$ cat src/rtl/counter_nbit.sv
// ============================================================================
// counter_nbit
// ----------------------------------------------------------------------------
// General-purpose up/down counter with a programmable terminal value.
// The counting range is 0..limit. Hitting a boundary produces a one-cycle
// terminal-count pulse (tc) and sets a sticky flag (ovf).
//
// Build option:
//   COUNTER_NBIT_SAT_EN  undefined (default) -> wrap at the boundaries
//                        defined             -> saturate at the boundaries
//
// Parameters:
//   WIDTH      counter width in bits (>= 2)
//   RESET_VAL  value of `number` while reset is held
//
// Ports:
//   clk      rising-edge clock
//   rst_n    asynchronous, active-low reset
//   clear    synchronous clear to 0 (highest priority)
//   set      synchronous load of data_in
//   data_in  load value (may exceed limit)
//   enable   take one counting step this cycle
//   dir      0 = count up, 1 = count down
//   limit    terminal value, sampled every cycle
//   number   current count (registered)
//   tc       terminal-count pulse (registered)
//   ovf      sticky boundary flag, cleared by clear/set/reset (registered)
// ============================================================================
module counter_nbit #(
    parameter int          WIDTH     = 8,
    parameter int unsigned RESET_VAL = 0
) (
    input  logic             clk,
    input  logic             rst_n,
    input  logic             clear,
    input  logic             set,
    input  logic [WIDTH-1:0] data_in,
    input  logic             enable,
    input  logic             dir,
    input  logic [WIDTH-1:0] limit,
    output logic [WIDTH-1:0] number,
    output logic             tc,
    output logic             ovf
);

    localparam logic [WIDTH-1:0] RESET_NUM = WIDTH'(RESET_VAL);
    localparam logic [WIDTH-1:0] ONE       = WIDTH'(1);

    logic [WIDTH-1:0] number_reg, number_next;
    logic             tc_reg, tc_next;
    logic             ovf_reg, ovf_next;

    // Boundary detection. The up boundary uses >= so that a value loaded
    // above limit is treated as already past the terminal value.
    logic up_hit;
    logic down_hit;

    assign up_hit   = (number_reg >= limit);
    assign down_hit = (number_reg == '0);

    // Value taken on a boundary event; this is the only place the two
    // build variants differ.
    logic [WIDTH-1:0] up_boundary_val;
    logic [WIDTH-1:0] down_boundary_val;

`ifdef COUNTER_NBIT_SAT_EN
    // Saturate: clamp to limit going up (pulls an over-limit load down),
    // stick at zero going down.
    assign up_boundary_val   = limit;
    assign down_boundary_val = '0;
`else
    // Wrap: roll over to the opposite end of the 0..limit range.
    assign up_boundary_val   = '0;
    assign down_boundary_val = limit;
`endif

    always_comb begin
        number_next = number_reg;
        tc_next     = 1'b0;
        ovf_next    = ovf_reg;

        if (clear) begin
            number_next = '0;
            ovf_next    = 1'b0;
        end else if (set) begin
            number_next = data_in;
            ovf_next    = 1'b0;
        end else if (enable) begin
            if (!dir) begin
                if (up_hit) begin
                    number_next = up_boundary_val;
                    tc_next     = 1'b1;
                    ovf_next    = 1'b1;
                end else begin
                    number_next = number_reg + ONE;
                end
            end else begin
                if (down_hit) begin
                    number_next = down_boundary_val;
                    tc_next     = 1'b1;
                    ovf_next    = 1'b1;
                end else begin
                    number_next = number_reg - ONE;
                end
            end
        end
    end

    always_ff @(posedge clk or negedge rst_n) begin
        if (!rst_n) begin
            number_reg <= RESET_NUM;
            tc_reg     <= 1'b0;
            ovf_reg    <= 1'b0;
        end else begin
            number_reg <= number_next;
            tc_reg     <= tc_next;
            ovf_reg    <= ovf_next;
        end
    end

    assign number = number_reg;
    assign tc     = tc_reg;
    assign ovf    = ovf_reg;

endmodule

$ cat config.mk
export PLATFORM = ihp-sg13g2
export DESIGN_NAME = counter_nbit
export DESIGN_NICKNAME = d
export VERILOG_FILES = /design/src/rtl/counter_nbit.sv
export SDC_FILE = /design/constraint.sdc
export NUM_CORES = 1
export LEC_CHECK = 0
export BUFFER_PORTS_ARGS = -buffer_cell sg13g2_buf_2
export CORE_MARGIN = 24
export CORE_UTILIZATION = 50
export DETAILED_ROUTE_END_ITERATION = 6
export PLACE_DENSITY = 0.77
export REMOVE_ABC_BUFFERS = 1
export SYNTH_ARGS = -nofsm -noshare
export SYNTH_HDL_FRONTEND = slang
export SYNTH_SLANG_ARGS = --single-unit
export TNS_END_PERCENT = 50
$ cat constraint.sdc
create_clock -name clk -period 1.4 [get_ports clk]
set_input_delay 0.21 -clock clk [delete_from_list [all_inputs] [get_ports clk]]
set_output_delay 0.21 -clock clk [all_outputs]
set_load 0.1 [all_outputs]
-- Yosys cells after proc, flatten, opt, wreduce, memory -nomap -nowiden
Cells that the tools add are included.
- mux-type cells: 18
- add/sub/neg operators: 2
- $lt $le $gt $ge: 1
- equality and inequality tests: 1
- reduce and logical (&&, ||, !) cells: 4
- operators by type and width (operator ; count):
    $mux 8 ; 6
    $mux 1 ; 12
    $add 8x1->8 const B ; 1
    $ge 8x8->1 ; 1
    $logic_not 8->1 ; 1
    $sub 8x1->8 const B ; 1
    $ne 4x3->1 const B ; 1
    $reduce_bool 4->1 ; 1
    $reduce_and 3->1 ; 1
    $reduce_bool 3->1 ; 1
- bits of input ports: 22
- word-level logic and storage cells: 29
- flip-flop bits (word level): 10

-- Longest topological paths before layout
Gate-level depths: netlist of the first run.
- depth in word-level cells: 6
- mapped depth: 9

-- Least setup slack after synthesis of the first run
OpenSTA, ideal clock, no wires.
- path kind: flip-flop to flip-flop
- from: register number_reg[0], in the netlist number[0]
- to: register number_reg[6], in the netlist number[6]
- clock period less this slack: 1.806 ns
- slack: -0.406 ns
- arrival: 1.673 ns
- cell stages (with the launch flop): 10
- cell sequence: dfrbpq_1 > buf_4 > nand2b_1 > a21oi_1 > or4_1 > a221oi_1 > a221oi_1 > buf_2 > nand4_1 > nand4_1
- longest elaborated chain between the ends: 6
- elaborated cells between the ends (all ways): 10
- RTL lines (item ; RTL line ; RTL):
    start, declared ; 49 ; logic [WIDTH-1:0] number_reg, number_next;
    start signal, assigned ; 115 ; number_reg <= number_next;
    $add 8x1->8 (tied with other cells) ; 95 ; number_next = number_reg + ONE;
    $mux 8 (on tied branches) ; 90, 98 ;
    $mux 8 (*) ; 89 ; if (!dir) begin
    $mux 8 (*) ; 88 ; end else if (enable) begin
    $mux 8 (*) ; 85 ; end else if (set) begin
    $mux 8 (*) ; 82 ; if (clear) begin
Every way passes the cells marked *; elsewhere a longest branch is shown, timed or not. The select of a mux whose other input is x is not followed.
A chain may end at the register's enable or synchronous reset.

-- Worst setup path in the final report of the first run
- from: register number_reg[6], in the netlist number[6]
- to: register tc_reg, in the netlist tc
- longest elaborated chain between the ends: 6
- elaborated cells between the ends (all ways): 8
- RTL lines (item ; RTL line ; RTL):
    $ge 8x8->1 / $logic_not 8->1 (equally long branches) ; 58, 59 ;
    $mux 1 (on tied branches) ; 90, 98 ;
    $mux 1 (*) ; 89 ;
    $mux 1 (*) ; 88 ;
    $mux 1 (*) ; 85 ;
    $mux 1 (*) ; 82 ;
    via tc_next ; 50 ; logic tc_reg, tc_next;
    end signal, assigned ; 116 ; tc_reg <= tc_next;
    end, declared ; 50 ;
Mark *: on every way through the listed nets, which the timed path passes. The rest lies on a longest branch.

==> flow_summary.ini, run 1 <==
[outcome]
outcome = complete, but fails checks
violations = setup timing

[clocking]
clk_path_buf_depth = 2
h-tree-depth = 1
clock-sinks = 10
cts_tree = done
postCtsHoldBufs = 0
cts_root_buf = buf_2
insertion_delay_ps = 170
cts_buffers = 3
clkTransAtPathRegs_ps = 60

[hold_path]
hp-class = in2reg

[global_route]
grt_pass1_wl_um = 9350
antenna_found_initial = 0
grt_max_degree = 9
track_usage_pct = 6.45
overflow = 0
grt_pass1_vias = 1513

[synthesis]
netlist.area_leader.share_pct = 23.2
synth_cell_types = 28
synth_common_cells = 20 x nand2_1, 16 x a21oi_1, 13 x nor2_1
avgSynthCellArea_um2 = 11.6
synthTopCellsByArea = dfrbpq_1 23%, a21oi_1 6.9%, nand2_1 6.9%
ys_seq_elements = 10
synth_most_common_cell = nand2_1
yosys_warnings = 1
yosysTopAreaCell = dfrbpq_1
ys.flop_type = dfrbpq_1
syn-cell-area_mm2 = 0.00212
yosysSeqAreaShare_pct = 23.2
syn_inst = 182

[layout]
antenna_cells = 0
multi_input_area_mm2 = 0.00152
areaGrowthSynthToFinish_pct = 31.6
nNetsFinal = 280
largest_reg_flops = 8
drive_gt1_share_pct = 22.7
final-seq-area_um2 = 499
finalNonFillerCells = 256
final_area_mm2 = 0.00278
n_fill_cell = 196

[timing]
min_period_ps = 1450
setup_viol = 6
finalHoldViolCount = 0
max_freq_mhz = 687
relSlewSlack_pct = 90.9
fin_ws_ps = -54.9
drv_fanout = 0
period_share_pct = 104
rsz0062_at_grt = true
slew_violations = 0
fin_setup_tns_ps = -199
worst_pin_slew_ps = 227
fin_skew_ps = 1.53

[routing]
antenna_left = 0
wire_per_inst_um = 23.8
wl_metal2_um = 3290
wl_metal3_um = 2350
via_per_inst = 6.31
drt-initial-drc-count = 159
vias = 1616
route.detailed.drc = 0
first_pass_iters = 4
wl_um = 6080
wl_metal4_um = 453

[floorplanning]
tap_cells = 0
core_mm2 = 0.00392
dieArea_mm2 = 0.0128
fp.dieW_um = 113
rows = 16
die_h_um = 113
initial_core_util_pct = 54.0
ioPinCount = 32

[flow_run]
maxCapViolCount = 0

[worst_setup_path]
cp-end-kind = flop
worstPathRequired_ps = 1450
cp.arrival_ps = 1510
crit_fanout = 3
critical_path_class = reg2reg
critPathLaunchType = flop

[power_and_ir_drop]
power.total_uw = 996
power_density_mw_per_mm2 = 358
static-leakage-power_uw = 0.0881
ir_drop_uv = 4440

[place]
post-place-ws_ps = -58.9
dp_hpwl_um = 4860
placed_cell_area_mm2 = 0.00260
dp.cells = 244
gp_congestion = 0.533
portBuffers = 31
## metal layers
metal	vias to the layer above	GRT usage, %	part of all wire, %
Metal1	800	-	-
Metal2	727	18.1	54
Metal3	89	8.80	39
Metal4	0	0	7.4
Metal5	-	0	0
## metrics by stage
stage	utilization, %	hold slack (ps)
detailed placement	66.3	333
global route	71.0	224
finish	71.0	228
floorplan	-	266
global placement	66.3	330
CTS	68.2	219
## critical path: stages, from the launching register on
cell and delay (ps):
dfrbpq_2 200, nor2b_2 140, o21ai_1 130, or2_1 140, a221oi_1 180, a221oi_1 120, buf_1 120, buf_2 90
o21ai_1 90, and3_1 120
## layout make-up
type	instances	area share [%]
clock buffers	3	0.978
inverters	10	1.96
multi-input cells	151	54.6
flip-flops and latches	10	17.9
repair buffers	82	24.5
## kinds of logic after synthesis
kind of cell              share of synthesized area [%]
buffers and inverters                              7.72
DFF                                                23.2
AOI/OAI and AO/OA                                  20.4
and+or+nand+nor                                    45.8
muxes                                             0.858
xor gates and xnor gates                           2.06
## power by group
group | switching, uW | internal, uW | total (uW)
clock | 66.2 | 42.9 | 109
combinational | 278 | 176 | 454
sequential | 15.7 | 417 | 433
## path summary, 6_finish.rpt
kind	start	end	slack (ps)	cells after the start
max	number[6]$_DFFE_PN0P_	tc$_DFF_PN0_	-50	9
min	enable	tc$_DFF_PN0_	230	2
max reg2reg	number[6]$_DFFE_PN0P_	tc$_DFF_PN0_	-50	9
min reg2reg	ovf$_DFFE_PN0P_	ovf$_DFFE_PN0P_	350	2
max in group asynchronous	rst_n	tc$_DFF_PN0_	910	2
min in group asynchronous	rst_n	number[0]$_DFFE_PN0P_	250	1
## placed cells by master (no fill, tap or decap), types with 2 or more instances in the layout
| master | synthesis | layout |
|---|---|---|
| a21o_1 | 6 | 6 |
| a21oi_1 | 16 | 16 |
| a221oi_1 | 8 | 8 |
| a22oi_1 | 2 | 2 |
| and2_1 | 5 | 5 |
| and3_1 | 2 | 2 |
| buf_1 | 6 | 42 |
| buf_2 | 3 | 42 |
| dfrbpq_1 | 10 | 5 |
| dfrbpq_2 | 0 | 5 |
| inv_1 | 10 | 10 |
| nand2_1 | 20 | 20 |
| nand2b_1 | 12 | 12 |
| nand3_1 | 10 | 10 |
| nand4_1 | 11 | 11 |
| nor2_1 | 13 | 10 |
| nor2_2 | 0 | 3 |
| nor2b_1 | 12 | 12 |
| nor3_1 | 9 | 7 |
| nor3_2 | 0 | 2 |
| nor4_1 | 5 | 2 |
| nor4_2 | 1 | 4 |
| o21ai_1 | 8 | 8 |
| or2_1 | 5 | 5 |
| xnor2_1 | 2 | 2 |
## repair_timing
action,CTS,global route
setup buffers,4,5
gates cloned,0,0
endpoints found under the setup margin,6,10
pin swaps,5,14
gates resized for setup,3,18
Note: power is estimated with default switching activity, not from simulation.
==> run 2, diff against run 1 <==
RECOVER_POWER = 25   (was default)
==> run 2 against run 1 <==
The run still ends with setup timing unresolved. Register-to-register slack barely moved. Power fell by 0.17%. Die area did not move. Cell area barely moved. Critical path type unchanged. Critical endpoint unchanged.
==> flow_summary.ini, run 2 (same netlist as run 1, synthesis figures left out) <==
[outcome]
outcome = complete, but fails checks
violations = setup timing

[place]
dp.cells = 244
dp_hpwl_um = 4860
portBuffers = 31
post-place-ws_ps = -58.9
gp_congestion = 0.533

[floorplanning]
initial_core_util_pct = 54.0
core_mm2 = 0.00392
tap_cells = 0
ioPinCount = 32
rows = 16
die_h_um = 113
fp.dieW_um = 113
dieArea_mm2 = 0.0128

[clocking]
cts_buffers = 3
clkTransAtPathRegs_ps = 60
cts_root_buf = buf_2
insertion_delay_ps = 160
postCtsHoldBufs = 0
clock-sinks = 10
h-tree-depth = 1
cts_tree = done
clk_path_buf_depth = 2

[timing]
fin_ws_ps = -51.2
hold_ws_ps = 229
min_period_ps = 1450
period_share_pct = 104
fin_skew_ps = 0.804
slew_violations = 0
max_freq_mhz = 689
relSlewSlack_pct = 90.9
rsz0062_at_grt = true
setup_viol = 6
drv_fanout = 0
worst_pin_slew_ps = 227
finalHoldViolCount = 0

[routing]
route.detailed.drc = 0
drt-initial-drc-count = 158
via_per_inst = 6.29
wl_metal3_um = 2330
antenna_left = 0
top_layer = Metal4
wl_metal2_um = 3280
wire_per_inst_um = 23.7
vias = 1610
wl_metal4_um = 467
first_pass_iters = 4
wl_um = 6080

[power_and_ir_drop]
static-leakage-power_uw = 0.0880
ir_drop_uv = 4420
internal_power_uw = 636
power.total_uw = 994
power_frac_seq_pct = 43.5
p_switching_uw = 358
p_comb_share_pct = 45.6
power_frac_clock_pct = 10.9
switching_share_pct = 36.0
power_density_mw_per_mm2 = 357

[worst_setup_path]
cp_cell_sequence = nor2b_2 > o21ai_1 > or2_1 > a221oi_1 > a221oi_1 > buf_1 > buf_2 > o21ai_1 > and3_1
critPathLaunchType = flop
crit_fanout = 3
cp_num_buf_inv = 2
slowest_delay_ps = 200
worstPathRequired_ps = 1450
cpLargestDelayFamily = compound AO/OA/AOI/OAI gates
slowest_stage = dfrbpq_2
cp-end-kind = flop
cp.arrival_ps = 1500
critical_path_class = reg2reg

[layout]
layout_commonest_cell = buf_1
nNetsFinal = 280
areaGrowthSynthToFinish_pct = 31.5
finalNonFillerCells = 256
final_cell_mix = 43 x buf_1, 41 x buf_2, 20 x nand2_1, 16 x a21oi_1
antenna_cells = 0
drive_gt1_share_pct = 22.3
final_util_pct = 71.0
largest_reg_flops = 8

[global_route]
track_usage_pct = 6.45
grt_pass1_vias = 1513
antenna_found_initial = 0
overflow = 0
grt_pass1_wl_um = 9350
grt_max_degree = 9

[flow_run]
maxCapViolCount = 0

[hold_path]
hp-class = in2reg
==> run 2: worst paths after layout <==
path	slack, ps	startpoint	cells past startpoint	to
setup / recovery	-50	number[6]$_DFFE_PN0P_	9	tc$_DFF_PN0_
hold reg to reg	350	ovf$_DFFE_PN0P_	2	ovf$_DFFE_PN0P_
max in group asynchronous	850	rst_n	2	number[4]$_DFFE_PN0P_
min in group asynchronous	300	rst_n	1	number[0]$_DFFE_PN0P_
hold / removal	230	enable	2	tc$_DFF_PN0_
setup reg to reg	-50	number[6]$_DFFE_PN0P_	9	tc$_DFF_PN0_
==> run 2: worst reg2reg max path: stages, from the launching register on <==
cell and delay (ps):
dfrbpq_2 200, nor2b_2 140, o21ai_1 130, or2_1 140
a221oi_1 180, a221oi_1 120, buf_1 120, buf_2 90
o21ai_1 90, and3_1 120
==> run 2: power groups by stage <==
stage | registers [uW] | clock network [uW] | logic (uW)
after global routing | 435 | 118 | 490
after CTS | 429 | 108 | 420
after global placement | 434 | 0 | 395
after floorplan | 528 | 0 | 167
final | 433 | 108 | 453
after detailed placement | 436 | 0 | 409
==> run 2: final cells by class <==
type                       instances  area [um^2]
timing repair buffer              82          680
fill                             196         1140
multi-input combinational        151         1520
inverter                          10         54.4
clock buffer                       3         27.2
sequential                        10          499
==> run 2: timing repair <==
| item | CTS | global route |
|---|---|---|
| pin swaps | 5 | 14 |
| endpoints found under the setup margin | 6 | 10 |
| endpoints found under the hold margin | 0 | 0 |
| setup buffers | 4 | 5 |
| gates resized for setup | 3 | 18 |
==> run 2: per-layer routing <==
metal	GRT usage, %	vias to the layer above
Metal1	-	800
Metal2	18.1	720
Metal3	8.80	90
Metal4	0	0
Metal5	0	-
==> run 2: metrics by stage <==
stage,cell area (um^2),setup TNS [ps]
3_5_place_dp,2600,-197
2_1_floorplan,2010,-4930
4_1_cts,2670,0
3_3_place_gp,2600,0
6_report,2780,-167
5_1_grt,2780,-949
==> run 3, diff against run 2 <==
==> constraint.sdc (replaced) <==
create_clock -name clk -period 1.4 [get_ports clk]
set_input_delay 0.14 -clock clk [delete_from_list [all_inputs] [get_ports clk]]
set_output_delay 0.14 -clock clk [all_outputs]
set_load 0.1 [all_outputs]
==> run 3 against run 2 <==
The run still ends with setup timing unresolved. Wire length about the same. Sequential share of layout area increased by 0.35 points. Global-route usage increased by 0.25 points. Critical endpoint is now number[3]$_DFFE_PN0P_. Largest power group unchanged.
==> flow_summary.ini, run 3 (same netlist as run 1, synthesis figures left out) <==
[routing]
route.detailed.drc = 0
wire_per_inst_um = 24.8
first_pass_iters = 4
vias = 1603
via_per_inst = 6.54
drt-initial-drc-count = 149
wl_um = 6070
antenna_left = 0

[power_and_ir_drop]
ir_drop_uv = 3380
power_frac_clock_pct = 10.6
power.total_uw = 979
p_switching_uw = 353
static-leakage-power_uw = 0.0908
power_frac_seq_pct = 44.2
switching_share_pct = 36.1
internal_power_uw = 625
power_density_mw_per_mm2 = 361
p_comb_share_pct = 45.2

[worst_setup_path]
slowest_stage = dfrbpq_1
r2r_slack_ps = -30
cp_cell_sequence = nor2b_2 > nor4_2 > buf_2 > nor2_2 > a21o_1 > a221oi_1 > buf_2 > buf_1 > nand4_1 > nand4_1
cp.arrival_ps = 1470
critPathLaunchType = flop
cp_num_buf_inv = 3
cpLargestDelayFamily = simple AND/OR/NAND/NOR gates
cp-end-kind = flop
cp.depth = 10
slowest_delay_ps = 190
crit_fanout = 4
worstPathRequired_ps = 1440
rr_worst_depth = 10
critical_path_class = reg2reg

[timing]
period_share_pct = 102
fin_ws_ps = -30.5
rsz0062_at_grt = true
drv_fanout = 0
max_freq_mhz = 699
worst_pin_slew_ps = 349
setup_viol = 4
fin_skew_ps = 2.32
slew_violations = 0
finalHoldViolCount = 0
min_period_ps = 1430
hold_ws_ps = 163
relSlewSlack_pct = 86.1

[global_route]
grt_pass1_wl_um = 9610
grt_pass1_vias = 1511
antenna_found_initial = 0
track_usage_pct = 6.70
overflow = 0
grt_max_degree = 9

[layout]
largest_reg_flops = 8
n_fill_cell = 202
nNetsFinal = 269
drive_gt1_share_pct = 23.7
final_cell_mix = 39 x buf_2, 33 x buf_1, 20 x nand2_1, 13 x a21oi_1, 12 x nor2b_1
areaGrowthSynthToFinish_pct = 28.0
final_util_pct = 69.1
layout_commonest_cell = buf_2
antenna_cells = 0

[clocking]
insertion_delay_ps = 160
clock-sinks = 10
clkTransAtPathRegs_ps = 60
postCtsHoldBufs = 0
cts_tree = done
cts_root_buf = buf_2
clk_path_buf_depth = 2
cts_buffers = 3
h-tree-depth = 1

[flow_run]
maxCapViolCount = 0

[floorplanning]
core_mm2 = 0.00392
die_h_um = 113
fp.dieW_um = 113
tap_cells = 0
initial_core_util_pct = 54.0
dieArea_mm2 = 0.0128
ioPinCount = 32
rows = 16

[place]
portBuffers = 31
gp_congestion = 0.530
dp_hpwl_um = 5050

[outcome]
violations = setup timing
outcome = complete, but fails checks

[hold_path]
hold_path_depth = 2
hp-class = in2reg
==> run 3: cell types whose count changed in the layout (fill, tap and decap cells not counted) <==
cell,before,now
buf_1,43,33
a21oi_1,16,13
a21oi_2,0,3
buf_2,41,39
buf_4,0,2
dfrbpq_1,5,7
dfrbpq_2,5,3
buf_8,1,0
inv_1,10,9
inv_2,0,1
nand2b_1,12,11
nand2b_2,0,1
nor3_1,7,8
nor3_2,2,1
==> run 3: worst reg2reg max path, stage delays in order (launching register included) <==
cell and delay [ps]:
dfrbpq_1 190, nor2b_2 90, nor4_2 160, buf_2 130
nor2_2 40, a21o_1 110, a221oi_1 170, buf_2 160
buf_1 90, nand4_1 100, nand4_1 70
==> run 3: power groups by stage <==
stage	clock (uW)	sequential [uW]	combinational, uW
finish	104	433	442
global route	118	434	477
CTS	107	431	424
detailed placement	0	436	407
global placement	0	435	392
floorplan	0	528	167
==> run 3: per-stage QoR <==
stage | setup TNS [ps] | setup slack, ps | area (um^2) | std cells
after floorplan | -4930 | -575 | 2010 | 171
after global placement | 0 | 72.4 | 2530 | 234
after detailed placement | -67.8 | -31.2 | 2530 | 234
after CTS | -25.2 | -16.8 | 2640 | 242
after global routing | -881 | -133 | 2710 | 245
final | -72.7 | -30.5 | 2710 | 245
==> run 3: cell type report <==
type / instances / area [um^2] / share of cell area (%)
clock buffer: 3 / 27.2 / 1.00
inverter: 10 / 56.2 / 2.08
multi-input combinational: 151 / 1530 / 56.7
sequential: 10 / 495 / 18.3
timing repair buffer: 71 / 595 / 22.0
==> run 3: repair_timing <==
action / in CTS / in global routing
pin swaps: 6 / 16
setup buffers: 5 / 5
setup endpoints to repair: 6 / 10
resized for setup: 9 / 13
gates cloned: 0 / 0
==> run 3: layer usage <==
metal   wire length (um)  global-route usage, %  vias to the layer above  share of wire, %
Metal1                 -                      -                      781                 -
Metal4               615                  0.491                        5                10
Metal2              3160                   18.9                      695                52
Metal3              2270                   8.74                      122                37
Metal5                28                      0                        -              0.46
==> run 3: worst paths after layout <==
kind                                       start               endpoint
max in group asynchronous                  rst_n           tc$_DFF_PN0_
min reg2reg                      ovf$_DFFE_PN0P_        ovf$_DFFE_PN0P_
min                                       enable           tc$_DFF_PN0_
max reg2reg                number[6]$_DFFE_PN0P_  number[3]$_DFFE_PN0P_
max                        number[6]$_DFFE_PN0P_  number[3]$_DFFE_PN0P_
min in group asynchronous                  rst_n  number[0]$_DFFE_PN0P_
